`src/rtl/parking_gate_arbiter_if.sv`:
```
// Lane-request / gate-command bundle between the lane controllers and the gate arbiter.
interface parking_gate_arbiter_if #(
  parameter int CNT_W = 4
) ();
  logic             req_in;
  logic             req_out;
  logic             car_passed;
  logic             alm_ack;
  logic             grant_in;
  logic             grant_out;
  logic             gate_o;
  logic             gate_cls;
  logic             alm_timeout;
  logic             lot_full;
  logic [CNT_W-1:0] occupancy;

  modport master (
    output req_in, req_out, car_passed, alm_ack,
    input  grant_in, grant_out, gate_o, gate_cls, alm_timeout, lot_full, occupancy
  );

  modport slave (
    input  req_in, req_out, car_passed, alm_ack,
    output grant_in, grant_out, gate_o, gate_cls, alm_timeout, lot_full, occupancy
  );
endinterface

```
`src/rtl/parking_gate_arbiter.sv`:
```
// Shares one parking gate between entry and exit lanes, tracks occupancy and
// raises an alarm when a granted vehicle fails to clear the gate in time.
module parking_gate_arbiter #(
  parameter int CAPACITY     = 8,
  parameter int CNT_W        = 4,
  parameter int OPEN_TIMEOUT = 16,
  parameter int TMR_W        = 5
) (
  input logic                   clock,
  input logic                   reset,
  parking_gate_arbiter_if.slave bus
);

  typedef enum logic [4:0] {
    S_IDLE      = 5'b00001,
    S_GRANT_IN  = 5'b00010,
    S_GRANT_OUT = 5'b00100,
    S_CLOSING   = 5'b01000,
    S_ALARM     = 5'b10000
  } state_t;

  localparam logic [CNT_W-1:0] CAP       = CNT_W'(CAPACITY);
  localparam logic [TMR_W-1:0] TMR_LAST  = TMR_W'(OPEN_TIMEOUT - 1);

  state_t           state_q, state_d;
  logic [CNT_W-1:0] occ_q, occ_d;
  logic [TMR_W-1:0] timer_q, timer_d;
  logic             last_out_q, last_out_d;  // 1: exit lane held the most recent grant
  logic             in_ok, out_ok;

  always_comb begin
    state_d    = state_q;
    occ_d      = occ_q;
    timer_d    = timer_q;
    last_out_d = last_out_q;
    in_ok      = bus.req_in & (occ_q < CAP);
    out_ok     = bus.req_out & (occ_q != '0);

    case (state_q)
      S_IDLE: begin
        timer_d = '0;
        // On a tie the lane that did not hold the last grant wins.
        if (in_ok && (!out_ok || last_out_q)) begin
          state_d    = S_GRANT_IN;
          last_out_d = 1'b0;
        end else if (out_ok) begin
          state_d    = S_GRANT_OUT;
          last_out_d = 1'b1;
        end
      end
      S_GRANT_IN: begin
        if (bus.car_passed) begin
          state_d = S_CLOSING;
          if (occ_q != CAP) occ_d = occ_q + CNT_W'(1);
        end else if (timer_q == TMR_LAST) begin
          state_d = S_ALARM;
        end else begin
          timer_d = timer_q + TMR_W'(1);
        end
      end
      S_GRANT_OUT: begin
        if (bus.car_passed) begin
          state_d = S_CLOSING;
          if (occ_q != '0) occ_d = occ_q - CNT_W'(1);
        end else if (timer_q == TMR_LAST) begin
          state_d = S_ALARM;
        end else begin
          timer_d = timer_q + TMR_W'(1);
        end
      end
      S_CLOSING: begin
        state_d = S_IDLE;
      end
      S_ALARM: begin
        if (bus.alm_ack) state_d = S_CLOSING;
      end
      default: begin
        state_d = S_IDLE;
      end
    endcase
  end

  always_ff @(posedge clock) begin
    if (reset) begin
      state_q    <= S_IDLE;
      occ_q      <= '0;
      timer_q    <= '0;
      last_out_q <= 1'b1;
    end else begin
      state_q    <= state_d;
      occ_q      <= occ_d;
      timer_q    <= timer_d;
      last_out_q <= last_out_d;
    end
  end

  // Exact-match decode keeps every output low for an illegal encoding.
  assign bus.grant_in    = (state_q == S_GRANT_IN);
  assign bus.grant_out   = (state_q == S_GRANT_OUT);
  assign bus.alm_timeout = (state_q == S_ALARM);
  assign bus.gate_cls    = (state_q == S_CLOSING);
  assign bus.gate_o      = (state_q == S_GRANT_IN) | (state_q == S_GRANT_OUT) |
                           (state_q == S_ALARM);
  assign bus.lot_full    = (occ_q == CAP);
  assign bus.occupancy   = occ_q;

endmodule

```
`src/flat_wrapper.sv`:
```
// flat-port wrapper written by rule: the top's interface ports become plain ports
module parking_gate_arbiter_flat 
#(
  parameter int CAPACITY     = 8,
  parameter int CNT_W        = 4,
  parameter int OPEN_TIMEOUT = 16,
  parameter int TMR_W        = 5
)
  (clock, reset, bus_req_in, bus_req_out, bus_car_passed, bus_alm_ack, bus_grant_in, bus_grant_out, bus_gate_o, bus_gate_cls, bus_alm_timeout, bus_lot_full, bus_occupancy);
  parking_gate_arbiter_if #(.CNT_W(CNT_W)) bus_i ();
  input logic clock;
  input logic reset;
  input wire logic [$bits(bus_i.req_in)-1:0] bus_req_in;
  input wire logic [$bits(bus_i.req_out)-1:0] bus_req_out;
  input wire logic [$bits(bus_i.car_passed)-1:0] bus_car_passed;
  input wire logic [$bits(bus_i.alm_ack)-1:0] bus_alm_ack;
  output wire logic [$bits(bus_i.grant_in)-1:0] bus_grant_in;
  output wire logic [$bits(bus_i.grant_out)-1:0] bus_grant_out;
  output wire logic [$bits(bus_i.gate_o)-1:0] bus_gate_o;
  output wire logic [$bits(bus_i.gate_cls)-1:0] bus_gate_cls;
  output wire logic [$bits(bus_i.alm_timeout)-1:0] bus_alm_timeout;
  output wire logic [$bits(bus_i.lot_full)-1:0] bus_lot_full;
  output wire logic [$bits(bus_i.occupancy)-1:0] bus_occupancy;
  assign bus_i.req_in = bus_req_in;
  assign bus_i.req_out = bus_req_out;
  assign bus_i.car_passed = bus_car_passed;
  assign bus_i.alm_ack = bus_alm_ack;
  assign bus_grant_in = bus_i.grant_in;
  assign bus_grant_out = bus_i.grant_out;
  assign bus_gate_o = bus_i.gate_o;
  assign bus_gate_cls = bus_i.gate_cls;
  assign bus_alm_timeout = bus_i.alm_timeout;
  assign bus_lot_full = bus_i.lot_full;
  assign bus_occupancy = bus_i.occupancy;
  parking_gate_arbiter #(.CAPACITY(CAPACITY), .CNT_W(CNT_W), .OPEN_TIMEOUT(OPEN_TIMEOUT), .TMR_W(TMR_W)) u_core (.clock(clock), .reset(reset), .bus(bus_i));
endmodule
```
`config.mk`:
```
export PLATFORM = asap7
export DESIGN_NAME = parking_gate_arbiter_flat
export DESIGN_NICKNAME = d
export VERILOG_FILES = /design/src/rtl/parking_gate_arbiter_if.sv /design/src/rtl/parking_gate_arbiter.sv /design/src/flat_wrapper.sv
export SDC_FILE = /design/constraint.sdc
export NUM_CORES = 1
export LEC_CHECK = 0
export ABC_AREA = 1
export BUFFER_PORTS_ARGS = -buffer_cell BUFx2_ASAP7_75t_R
export CAP_MARGIN = 40
export CELL_PAD_IN_SITES_DETAIL_PLACEMENT = 2
export CELL_PAD_IN_SITES_GLOBAL_PLACEMENT = 2
export CORE_UTILIZATION = 37
export CORNER = WC
export CTS_CLUSTER_DIAMETER = 5
export DETAILED_ROUTE_END_ITERATION = 12
export GPL_TIMING_DRIVEN = 1
export PLACE_DENSITY_LB_ADDON = 0.1
export SYNTH_ARGS = -nofsm -noshare
export SYNTH_HDL_FRONTEND = slang
export SYNTH_SLANG_ARGS = --single-unit
```
`constraint.sdc`:
```
# times in ps, capacitances in fF
create_clock -name clock -period 500 [get_ports clock]
set_input_delay 100 -clock clock [delete_from_list [all_inputs] [get_ports clock]]
set_output_delay 100 -clock clock [all_outputs]
set_load 10 [all_outputs]
```
# ---- Word-level counts from Yosys, hierarchy flattened
# Index checks and enable logic that the tools add are counted.
dict set report word_totals {
  ff_bits 15
  inputBits 6
  output_inout_bits 10
  elab_cells 57
}
dict set report classes {
  addsub 3
  order_cmp 1
  eq_ne 17
  n_mux 16
  n_bitwise 4
  reduce_logical 12
}
# operator count
set op_table {}
lappend op_table {{2-to-1 mux 5 bit} 7}
lappend op_table {{2-to-1 mux 4 bit} 4}
lappend op_table {{case mux 5 bit (3 select lines)} 1}
lappend op_table {{== test 5 x 4 -> 1 bit, second input constant} 2}
lappend op_table {{!= test 2 bit, second input constant} 5}
lappend op_table {{case mux 5 bit (2 select lines)} 1}
lappend op_table {{case mux 4 bit (2 select lines)} 1}
lappend op_table {{!= test 3 x 1 -> 1 bit, second input constant} 2}
lappend op_table {{AND reduction 3 bit} 2}
lappend op_table {{nonzero test 2 bit} 3}
lappend op_table {{adder 5 x 1 -> 5 bit, second input constant} 1}
lappend op_table {{== test 5 x 1 -> 1 bit, second input constant} 1}
lappend op_table {{== test 5 x 2 -> 1 bit, second input constant} 1}
lappend op_table {{== test 5 x 3 -> 1 bit, second input constant} 1}
lappend op_table {{== test 5 bit, second input constant} 1}
lappend op_table {{AND reduction 5 bit} 1}
lappend op_table {{adder 4 x 1 -> 4 bit, second input constant} 1}
lappend op_table {{== test 4 bit, second input constant} 1}
lappend op_table {{less-than comparator 4 bit, second input constant} 1}
lappend op_table {{!= test 2 x 1 -> 1 bit, second input constant} 2}
lappend op_table {{!= test 4 bit, second input constant} 1}
lappend op_table {{nonzero test 4 bit} 1}
lappend op_table {{subtractor 4 x 1 -> 4 bit, second input constant} 1}
lappend op_table {{bitwise AND 1 bit} 2}
lappend op_table {{7 further kinds} 9}

# ---- Longest topological paths before layout
# Gate-level depths: netlist of the first run.
dict set report depth {
  ltp_word 7
  depth_mapped 9
  depth_no_buf 9
}

# ---- Worst setup path after synthesis of the first run
# Ideal clock, no wire load.
dict set report synth_timing {
  kind {register to output}
  startpoint {register u_core.state_q[3]}
  endpoint {output port bus_gate_o}
  t_arrival_ps 324.7
  required_time_ps 400.0
  slack_ps 75.3
  stages_incl_launch_ff 7
  n_path_buf 0
  cell_sequence {DFFHQNx1 INVx3 NOR2x2 INVx3 NOR2x2 NOR2x2 NAND2x2}
}
dict set report synth_between {
  elab_chain_cells 3
  word_cells_on_any_way 5
  cone_classes {3 x eq/ne; 2 x bitwise}
}
# item line_no
set synth_rtl {}
lappend synth_rtl {{start: declaration} parking_gate_arbiter.sv:25} ;# state_t state_q, state_d;
lappend synth_rtl {{start signal: assignment} parking_gate_arbiter.sv:90} ;# state_q <= state_d;
lappend synth_rtl {{== test 5 x 3 -> 1 bit} -}
lappend synth_rtl {{via bus_grant_out} flat_wrapper.sv:18} ;# output wire logic [$bits(bus_i.grant_out)-1:0] bus_grant_out;
lappend synth_rtl {{OR 1 bit (2 in series)} parking_gate_arbiter.sv:102} ;# assign bus.gate_o = (state_q == S_GRANT_IN) | (state_q == S_GRANT_OUT) |
lappend synth_rtl {{end: declaration} flat_wrapper.sv:19} ;# output wire logic [$bits(bus_i.gate_o)-1:0] bus_gate_o;
# The timed path passes the listed nets, and every way through them passes these cells.

# ---- Worst setup path after layout of the first run
dict set report layout_timing {
  startpoint {register u_core.state_q[3]}
  endpoint {output port bus_gate_o}
}
dict set report layout_between {
  elab_chain_cells 3
  word_cells_on_any_way 5
  cone_classes {3 x eq/ne; 2 x bitwise}
}
# item line_no
set layout_rtl {}
lappend layout_rtl {{== test 5 x 2 -> 1 bit or == test 5 x 3 -> 1 bit (tied branches)} parking_gate_arbiter.sv:102}
lappend layout_rtl {{OR 1 bit} parking_gate_arbiter.sv:102}
lappend layout_rtl {{OR 1 bit *} parking_gate_arbiter.sv:102}
# Mark *: on every way between the ends. The rest lies on a longest branch, timed or not.

==> qor.csv, run 1 <==
metric,value,unit
min-delay worst type,input pin to register,
worst-path cell chain,"NAND2x1, INVx1, AND3x1, INVx5, NAND2x2, BUFx4f",
share of cells above drive strength 1,37.50,%
sequential share of the synthesized area,26.98,%
Crit Path Max Fanout,3,
DRT M2 WL,135,microns
CTS tree,done,
standard-cell rows,24,
Ys Warns,1,
average routed wire per standard cell,1.572,microns
die height,8.619,microns
Max Cap Violations,0,
"Slew Viols, Final",0,
vias in the first global route,1165,
routability congestion estimate,0.5106,
die area,74.29,sq um
clk buf depth,2,
post-synthesis cell type count,29,
hold_ws,73.20,ps
clk sink count,15,
antenna-violating nets left,0,
ys async rst share,0,%
Power Density,6130,mW/mm^2
most common flop cell mapped by yosys,DFFHQNx1,
"top cells by count, synth","INVx1, DFFHQNx1, NAND2x1, OAI21x1, NOR2x1",
# IOs,16,
CTS Buf Count,3,
Final Setup Violations,0,
top cell type's share of synthesized area,26.98,%
M3 Wirelength,172,microns
number of synthesized register bits,15,
GRT overflow,0,
slowest library cell on the worst path,DFFHQNx1,
Tot GR Track Use,5.803,%
Synth Net Count,142,
DRT Wirelength,327,microns
"Period Utilization, post-route",95.37,%
setup clock skew after layout,5.815,ps
Achievable Freq,2097,MHz
Leakage,0.2671,uW
CP Class,register to output pin,
pin count of the biggest net entering global routing,11,
post-layout min period,476.8,ps
element type at the critical path end,output pin,
Reg2Reg Depth,10,
Cells after Synth,135,
status,finished clean,
drt drc,0,
cell area after synthesis,16.21,sq um
post-detail-place hpwl,268.5,microns
"top cells by area, synth","DFFHQNx1, OAI21x1, NAND2x1",
core footprint,42.69,sq um
setup TNS,0,ps
CTS H-tree lvls,1,
via/cell ratio,5.447,
Root Driver,BUFx2,
Fin. Hold Viols,0,
n_diodes,0,
unrepaired setup endpoints after global routing,false,
crit-path max cell delay,107,ps
Post-DP Area,18.37,sq um
Peak VDD IR,1.104,mV
first-pass GRT wire length,546,microns
most frequent cell after synthesis,INVx1,
worst-margin pin slew,103.4,ps
M4 WL post-DR,8,microns
DR vias,1133,
Critical Path AT,377,ps
clock-pin slew on the worst setup and hold paths,47,ps
Initial Utilization,37.98,%
worst skew pair latency,66,ps
PortBufs,15,
leading area contributor after synthesis,DFFHQNx1,
Chip Width,8.619,microns
"Net count, final",168,
Layout area overhead,21.94,%
"Req. time, crit path",400,ps
CP startpoint kind,register,
Mapped Avg Cell Area,0.1201,sq um
hold depth,2,
Iter 0 DRT Violations,13,
Final Instance Area,19.77,sq um
Initial DRT Pass Iterations,2,
Max-slew headroom,67.68,%
## worst paths after layout
| kind | slack [ps] | startpoint | endpoint |
|---|---|---|---|
| setup / recovery | 23 | u_core.state_q[3] | bus_gate_o |
| hold / removal | 73 | reset | u_core.state_q[1] |
| setup reg to reg | 80 | u_core.state_q[2] | u_core.bus.occupancy[1] |
| hold reg to reg | 80 | u_core.timer_q[1] | u_core.timer_q[1] |
## critical path, delay by kind of cell, from the launching register on
kind	cells	cell delay, ps
buffers and inverters	3	87
DFF	1	107
and+or+nand+nor	3	115
## metal layers
metal	part of all wire, %	track usage [%]
M7	0	0
M6	0	0
M5	3.1	2.338
M4	2.4	1.361
M3	53	11.98
M2	41	12.38
## power by group
group	total, uW	internal, uW	switching (uW)
combinational	63.1	24.2	38.7
clock	21.2	11.4	9.79
sequential	36.9	33.9	2.96
## cell families after synthesis
logic type      after synthesis  share of synthesized area [%]
compound gates               32                          21.85
xor+xnor                      1                         0.9892
fa+ha+maj                     1                          1.259
buf+inv                      28                          9.802
flops                        15                          26.98
simple gates                 58                          39.12
## cells in the final DEF (no fill, tap or decap), drive strengths merged
master,instances
AND2,9
AND3,5
AND4,2
AO21,7
AOI21,8
AOI211,1
BUF,28
DFFHQN,15
FA,1
INV,25
NAND2,16
NAND3,5
NOR2,18
NOR3,1
OA21,3
OAI21,13
OR3,2
XOR2,1
## flip-flops by register name (all words and copies together), names as in the netlist
signal                flops
u_core.state_q            5
u_core.timer_q            5
u_core.bus.occupancy      4
u_core.last_out_q         1
## area by class of cell
| type | instances | area [sq um] |
|---|---|---|
| inverter | 25 | 1.254 |
| fill | 297 | 22.92 |
| multi-input combinational | 92 | 10.25 |
| sequential | 15 | 4.389 |
| clock buffer | 4 | 0.4228 |
| timing repair buffer | 24 | 2.056 |
| tap | 48 | 1.400 |
## through the flow
stage / utilization, % / worst slack, ps / power [uW] / cells
finish: 46.31 / 23.17 / 121.2 / 208
global route: 46.31 / 4.011 / 125.6 / 208
CTS: 45.46 / 0.01998 / 119.7 / 204
detailed placement: 43.03 / 64.61 / 94.76 / 195
global placement: 43.03 / 71.06 / 94.06 / 195
floorplan: - / 75.25 / 87.76 / 135
## what timing repair did
action,in CTS,in global routing
gates resized for setup,1,2
endpoints found under the setup margin,1,1
hold buffers,0,0
setup buffers,5,4
hold endpoints to repair,0,0
No activity file was read; power rests on OpenSTA's default activity.
==> inputs of run 2 (changes only) <==
--- a/config.mk
+++ b/config.mk
@@ -10,6 +10,7 @@
 export CAP_MARGIN = 40
 export CELL_PAD_IN_SITES_DETAIL_PLACEMENT = 2
 export CELL_PAD_IN_SITES_GLOBAL_PLACEMENT = 2
+export CORE_ASPECT_RATIO = 1.5
 export CORE_UTILIZATION = 37
 export CORNER = WC
 export CTS_CLUSTER_DIAMETER = 5
==> run 2 against run 1 <==
Clock skew up 0.67 ps. Sequential share of layout area up 0.16 points. Largest power group unchanged. Count of clock-buffer cells in the layout unchanged. Register-to-register slack got worse by 2 ps. Routed wire length increased by 11%. Non-clock buffer count shrank 3. Power down 3.6%. Sequential cell count unchanged. Design area shrank 0.74%. Final cell count is 3.4% higher. Largest cell class unchanged.
==> qor.csv, run 2 (synthesized netlist as in run 1, its figures left out) <==
metric,value,unit
status,finished clean,
n_diodes,0,
Fin. Hold Viols,0,
Root Driver,BUFx2,
element type at the critical path end,output pin,
worst path bufs/invs,2,
DR vias,1124,
"most common cell after layout, fill and taps aside",BUFx2,
post-detail-place hpwl,320.2,microns
worst-margin pin slew,106.6,ps
worst skew pair latency,68,ps
setup TNS,0,ps
slowest library cell on the worst path,DFFHQNx1,
unrepaired setup endpoints after global routing,false,
Post-Layout Cell Count,215,
drt drc,0,
routability congestion estimate,0.5062,
CTS Buf Count,3,
via/cell ratio,5.228,
"Period Utilization, post-route",95.78,%
Max Cap Violations,0,
CTS tree,done,
# IOs,16,
"Net count, final",165,
Leakage,0.2548,uW
final core occ,46.88,%
Power Density,5951,mW/mm^2
GRT overflow,0,
die area,74.82,sq um
crit-path max cell delay,113,ps
Achievable Freq,2088,MHz
Chip Width,7.404,microns
Layout area overhead,21.04,%
Hold Buf Count CTS,0,
Initial Utilization,38.73,%
highest-count cells in the layout ignoring fill and taps,"BUFx2, INVx1, DFFHQNx1",
CP startpoint kind,register,
Final Setup Violations,0,
clock-pin slew on the worst setup and hold paths,49,ps
"Req. time, crit path",400,ps
Peak VDD IR,2.097,mV
die height,10.11,microns
standard-cell rows,29,
crit-path leading delay family,flip-flops,
Max-slew headroom,66.68,%
average routed wire per standard cell,1.688,microns
vias in the first global route,1233,
DRT Wirelength,363,microns
pin count of the biggest net entering global routing,11,
Initial DRT Pass Iterations,3,
post-layout min period,478.9,ps
min-delay worst type,input pin to register,
cell repeated most along the worst path,NOR2x2,
clk buf depth,2,
Critical Path AT,379,ps
setup clock skew after layout,6.486,ps
Iter 0 DRT Violations,6,
Tot GR Track Use,6.550,%
core footprint,41.86,sq um
Crit Path Max Fanout,4,
PortBufs,15,
Post-Place Cells,205,
antenna-violating nets left,0,
CTS H-tree lvls,1,
worst-path cell chain,"BUFx2, NAND3x1, NOR2x2, NOR2x2, NAND2x2, BUFx4f",
CP Class,register to output pin,
first-pass GRT wire length,577,microns
share of cells above drive strength 1,36.94,%
"Slew Viols, Final",0,
clk sink count,15,
## run 2: final timing paths
kind	slack [ps]	endpoint	cells past startpoint	startpoint
min	70	u_core.state_q[4]	2	reset
max	21	bus_gate_o	6	u_core.state_q[2]
max reg2reg	79	u_core.state_q[3]	6	u_core.state_q[0]
min reg2reg	80	u_core.timer_q[1]	1	u_core.timer_q[1]
## run 2: per-layer routing
metal | wire (microns) | share of wire (%) | up-vias | global-route usage [%]
M1 | - | - | 467 | -
M2 | 106 | 29 | 620 | 9.440
M3 | 231 | 64 | 23 | 17.42
M4 | 12 | 3.3 | 14 | 1.696
M5 | 14 | 3.9 | 0 | 2.021
M6 | 0 | 0 | 0 | 0
M7 | 0 | 0 | - | 0
## run 2: per-stage QoR
| step | power [uW] | setup slack, ps | hold slack (ps) | instance area (sq um) |
|---|---|---|---|---|
| 2_1_floorplan | 87.76 | 75.25 | 77.09 | 16.21 |
| 3_3_place_gp | 94.27 | 66.94 | 79.60 | 18.66 |
| 3_5_place_dp | 95.32 | 63.16 | 80.48 | 18.66 |
| 4_1_cts | 117.0 | 5.203 | 71.11 | 19.42 |
| 5_1_grt | 121.2 | 1.607 | 66.37 | 19.62 |
| 6_report | 116.8 | 21.08 | 69.90 | 19.62 |
## run 2: what timing repair did
| item | CTS | global route |
|---|---|---|
| endpoints found under the hold margin | 0 | 0 |
| setup endpoints to repair | 1 | 1 |
| setup buffers | 4 | 2 |
| resized for setup | 2 | 2 |
| gates cloned | 0 | 0 |
## run 2: final cells by class
cell class,count,area [sq um]
repair buffers,21,1.604
well taps,58,1.691
flip-flops and latches,15,4.389
multi-input cells,92,10.26
fillers,304,22.23
inverters,25,1.254
clock buffers,4,0.4228
## run 2: worst register-to-register path, stage by stage (launching register included)
cell	delay (ps)
DFFHQNx2	128
NAND2x1	47
NOR2x1	33
NAND2x1	45
AOI21x1	50
AOI21x1	41
AND4x2	60
## run 2: where the power goes
group          leakage, uW  internal (uW)  switching [uW]
Combinational        0.207           20.6            35.7
Clock              0.00707           11.4            10.1
Sequential          0.0406           33.9            4.92
==> inputs of run 3 (changes only) <==
--- a/config.mk
+++ b/config.mk
@@ -16,7 +16,7 @@
 export CTS_CLUSTER_DIAMETER = 5
 export DETAILED_ROUTE_END_ITERATION = 12
 export GPL_TIMING_DRIVEN = 1
-export PLACE_DENSITY_LB_ADDON = 0.1
+export PLACE_DENSITY = 0.78
 export SYNTH_ARGS = -nofsm -noshare
 export SYNTH_HDL_FRONTEND = slang
 export SYNTH_SLANG_ARGS = --single-unit
==> run 3 against run 2 <==
Worst setup slack better by 0.35 ps. Largest cell class unchanged. Clock skew is 0.69 ps lower. Count of clock-buffer cells in the layout stayed put. Design area is 0.22% higher. Combinational power is 1% higher. First-iteration DRC count grew to 3.3 times the previous value. Sequential share of layout area hardly changed. Die area stayed put. Hold slack worse by 0.074 ps. Critical endpoint unchanged.
==> qor.csv, run 3 (synthesized netlist as in run 1, its figures left out) <==
metric,value,unit
post-route setup slack,21.43,ps
Critical Path AT,379,ps
Root Driver,BUFx2,
pin count of the biggest net entering global routing,11,
Initial DRT Pass Iterations,2,
core footprint,41.86,sq um
unrepaired setup endpoints after global routing,false,
DRT Wirelength,351,microns
Achievable Freq,2090,MHz
DRT M2 WL,105,microns
Leakage,0.2564,uW
Final Setup Violations,0,
element type at the critical path end,output pin,
"Req. time, crit path",400,ps
M3 Wirelength,224,microns
antenna-violating nets left,0,
Initial Utilization,38.73,%
via/cell ratio,5.167,
Hold Buf Count CTS,0,
CP startpoint kind,register,
DP Worst Slack,61.92,ps
clk buf depth,2,
CTS Buf Count,3,
Iter 0 DRT Violations,20,
status,finished clean,
standard-cell rows,29,
average routed wire per standard cell,1.625,microns
die area,74.82,sq um
n_diodes,0,
share of cells above drive strength 1,37.34,%
"Slew Viols, Final",0,
clk sink count,15,
Power Density,5973,mW/mm^2
DR vias,1116,
Peak VDD IR,2.163,mV
min-delay worst type,input pin to register,
M4 WL post-DR,13,microns
vias in the first global route,1211,
CTS H-tree lvls,1,
highest-count cells in the layout ignoring fill and taps,"BUFx2, INVx1, DFFHQNx1",
Crit Path Max Fanout,4,
"Period Utilization, post-route",95.71,%
Max Cap Violations,0,
routability congestion estimate,0.5283,
# IOs,16,
CTS tree,done,
CP Class,register to output pin,
"Net count, final",166,
Post-Place Cells,205,
Max-slew headroom,67.57,%
setup TNS,0,ps
die height,10.11,microns
Chip Width,7.404,microns
setup clock skew after layout,5.796,ps
post-layout min period,478.6,ps
Fin. Hold Viols,0,
worst skew pair latency,67,ps
clock-pin slew on the worst setup and hold paths,48,ps
GRT overflow,0,
PortBufs,15,
worst-margin pin slew,103.8,ps
first-pass GRT wire length,571,microns
post-detail-place hpwl,301.3,microns
Post-Layout Cell Count,216,
drt drc,0,
"most common cell after layout, fill and taps aside",BUFx2,
Layout area overhead,21.31,%
"reg-to-reg slack, setup",79,ps
Tot GR Track Use,6.290,%
==> run 3: cell types whose count changed in the layout (fill, tap and decap cells not counted), sizes merged <==
cell | previous run | this run
BUF | 25 | 26
==> run 3: what timing repair did <==
action	in CTS	in global routing
gates resized for setup	3	1
setup endpoints to repair	2	1
setup buffers	1	6
==> run 3: area by class of cell <==
| cell class | count | area, sq um |
|---|---|---|
| repair buffers | 22 | 1.648 |
| multi-input cells | 92 | 10.26 |
| fillers | 309 | 22.19 |
| flip-flops and latches | 15 | 4.389 |
| clock buffers | 4 | 0.4228 |
| well taps | 58 | 1.691 |
| inverters | 25 | 1.254 |
==> run 3: path summary, 6_finish.rpt <==
kind	start	endpoint	cells after the start
setup / recovery	u_core.state_q[4]	bus_gate_o	5
hold / removal	reset	u_core.bus.occupancy[2]	2
setup reg to reg	u_core.state_q[0]	u_core.state_q[3]	6
hold reg to reg	u_core.timer_q[1]	u_core.timer_q[1]	1
==> run 3: stage by stage <==
step	area [sq um]	utilization, %	hold slack (ps)	power (uW)
2_1_floorplan	16.21	-	77.09	87.76
3_5_place_dp	18.66	44.58	80.92	95.71
4_1_cts	19.20	45.87	71.44	117.1
5_1_grt	19.67	46.99	69.01	121.9
3_3_place_gp	18.66	44.58	80.67	94.49
6_report	19.67	46.99	69.83	117.5
==> run 3: metal layers <==
metal / share of wire, % / vias to the layer above / global-route usage [%]
M1: - / 469 / -
M2: 30 / 614 / 9.904
M3: 64 / 22 / 16.26
M4: 3.7 / 11 / 1.813
M5: 2.0 / 0 / 1.516
M6: 0 / 0 / 0
M7: 0 / - / 0
==> run 3: power breakdown <==
group	total, uW	switching, uW	leakage, uW	internal [uW]
registers	38.9	4.96	0.0406	33.9
logic	57.1	36.2	0.209	20.7
clock network	21.5	10.1	0.00707	11.4
==> run 3: critical path, stage by stage (launching register included) <==
cell and delay [ps]:
DFFHQNx1 114, INVx1 51, AND3x2 65, INVx5 17, NAND2x2 19, BUFx4f 43
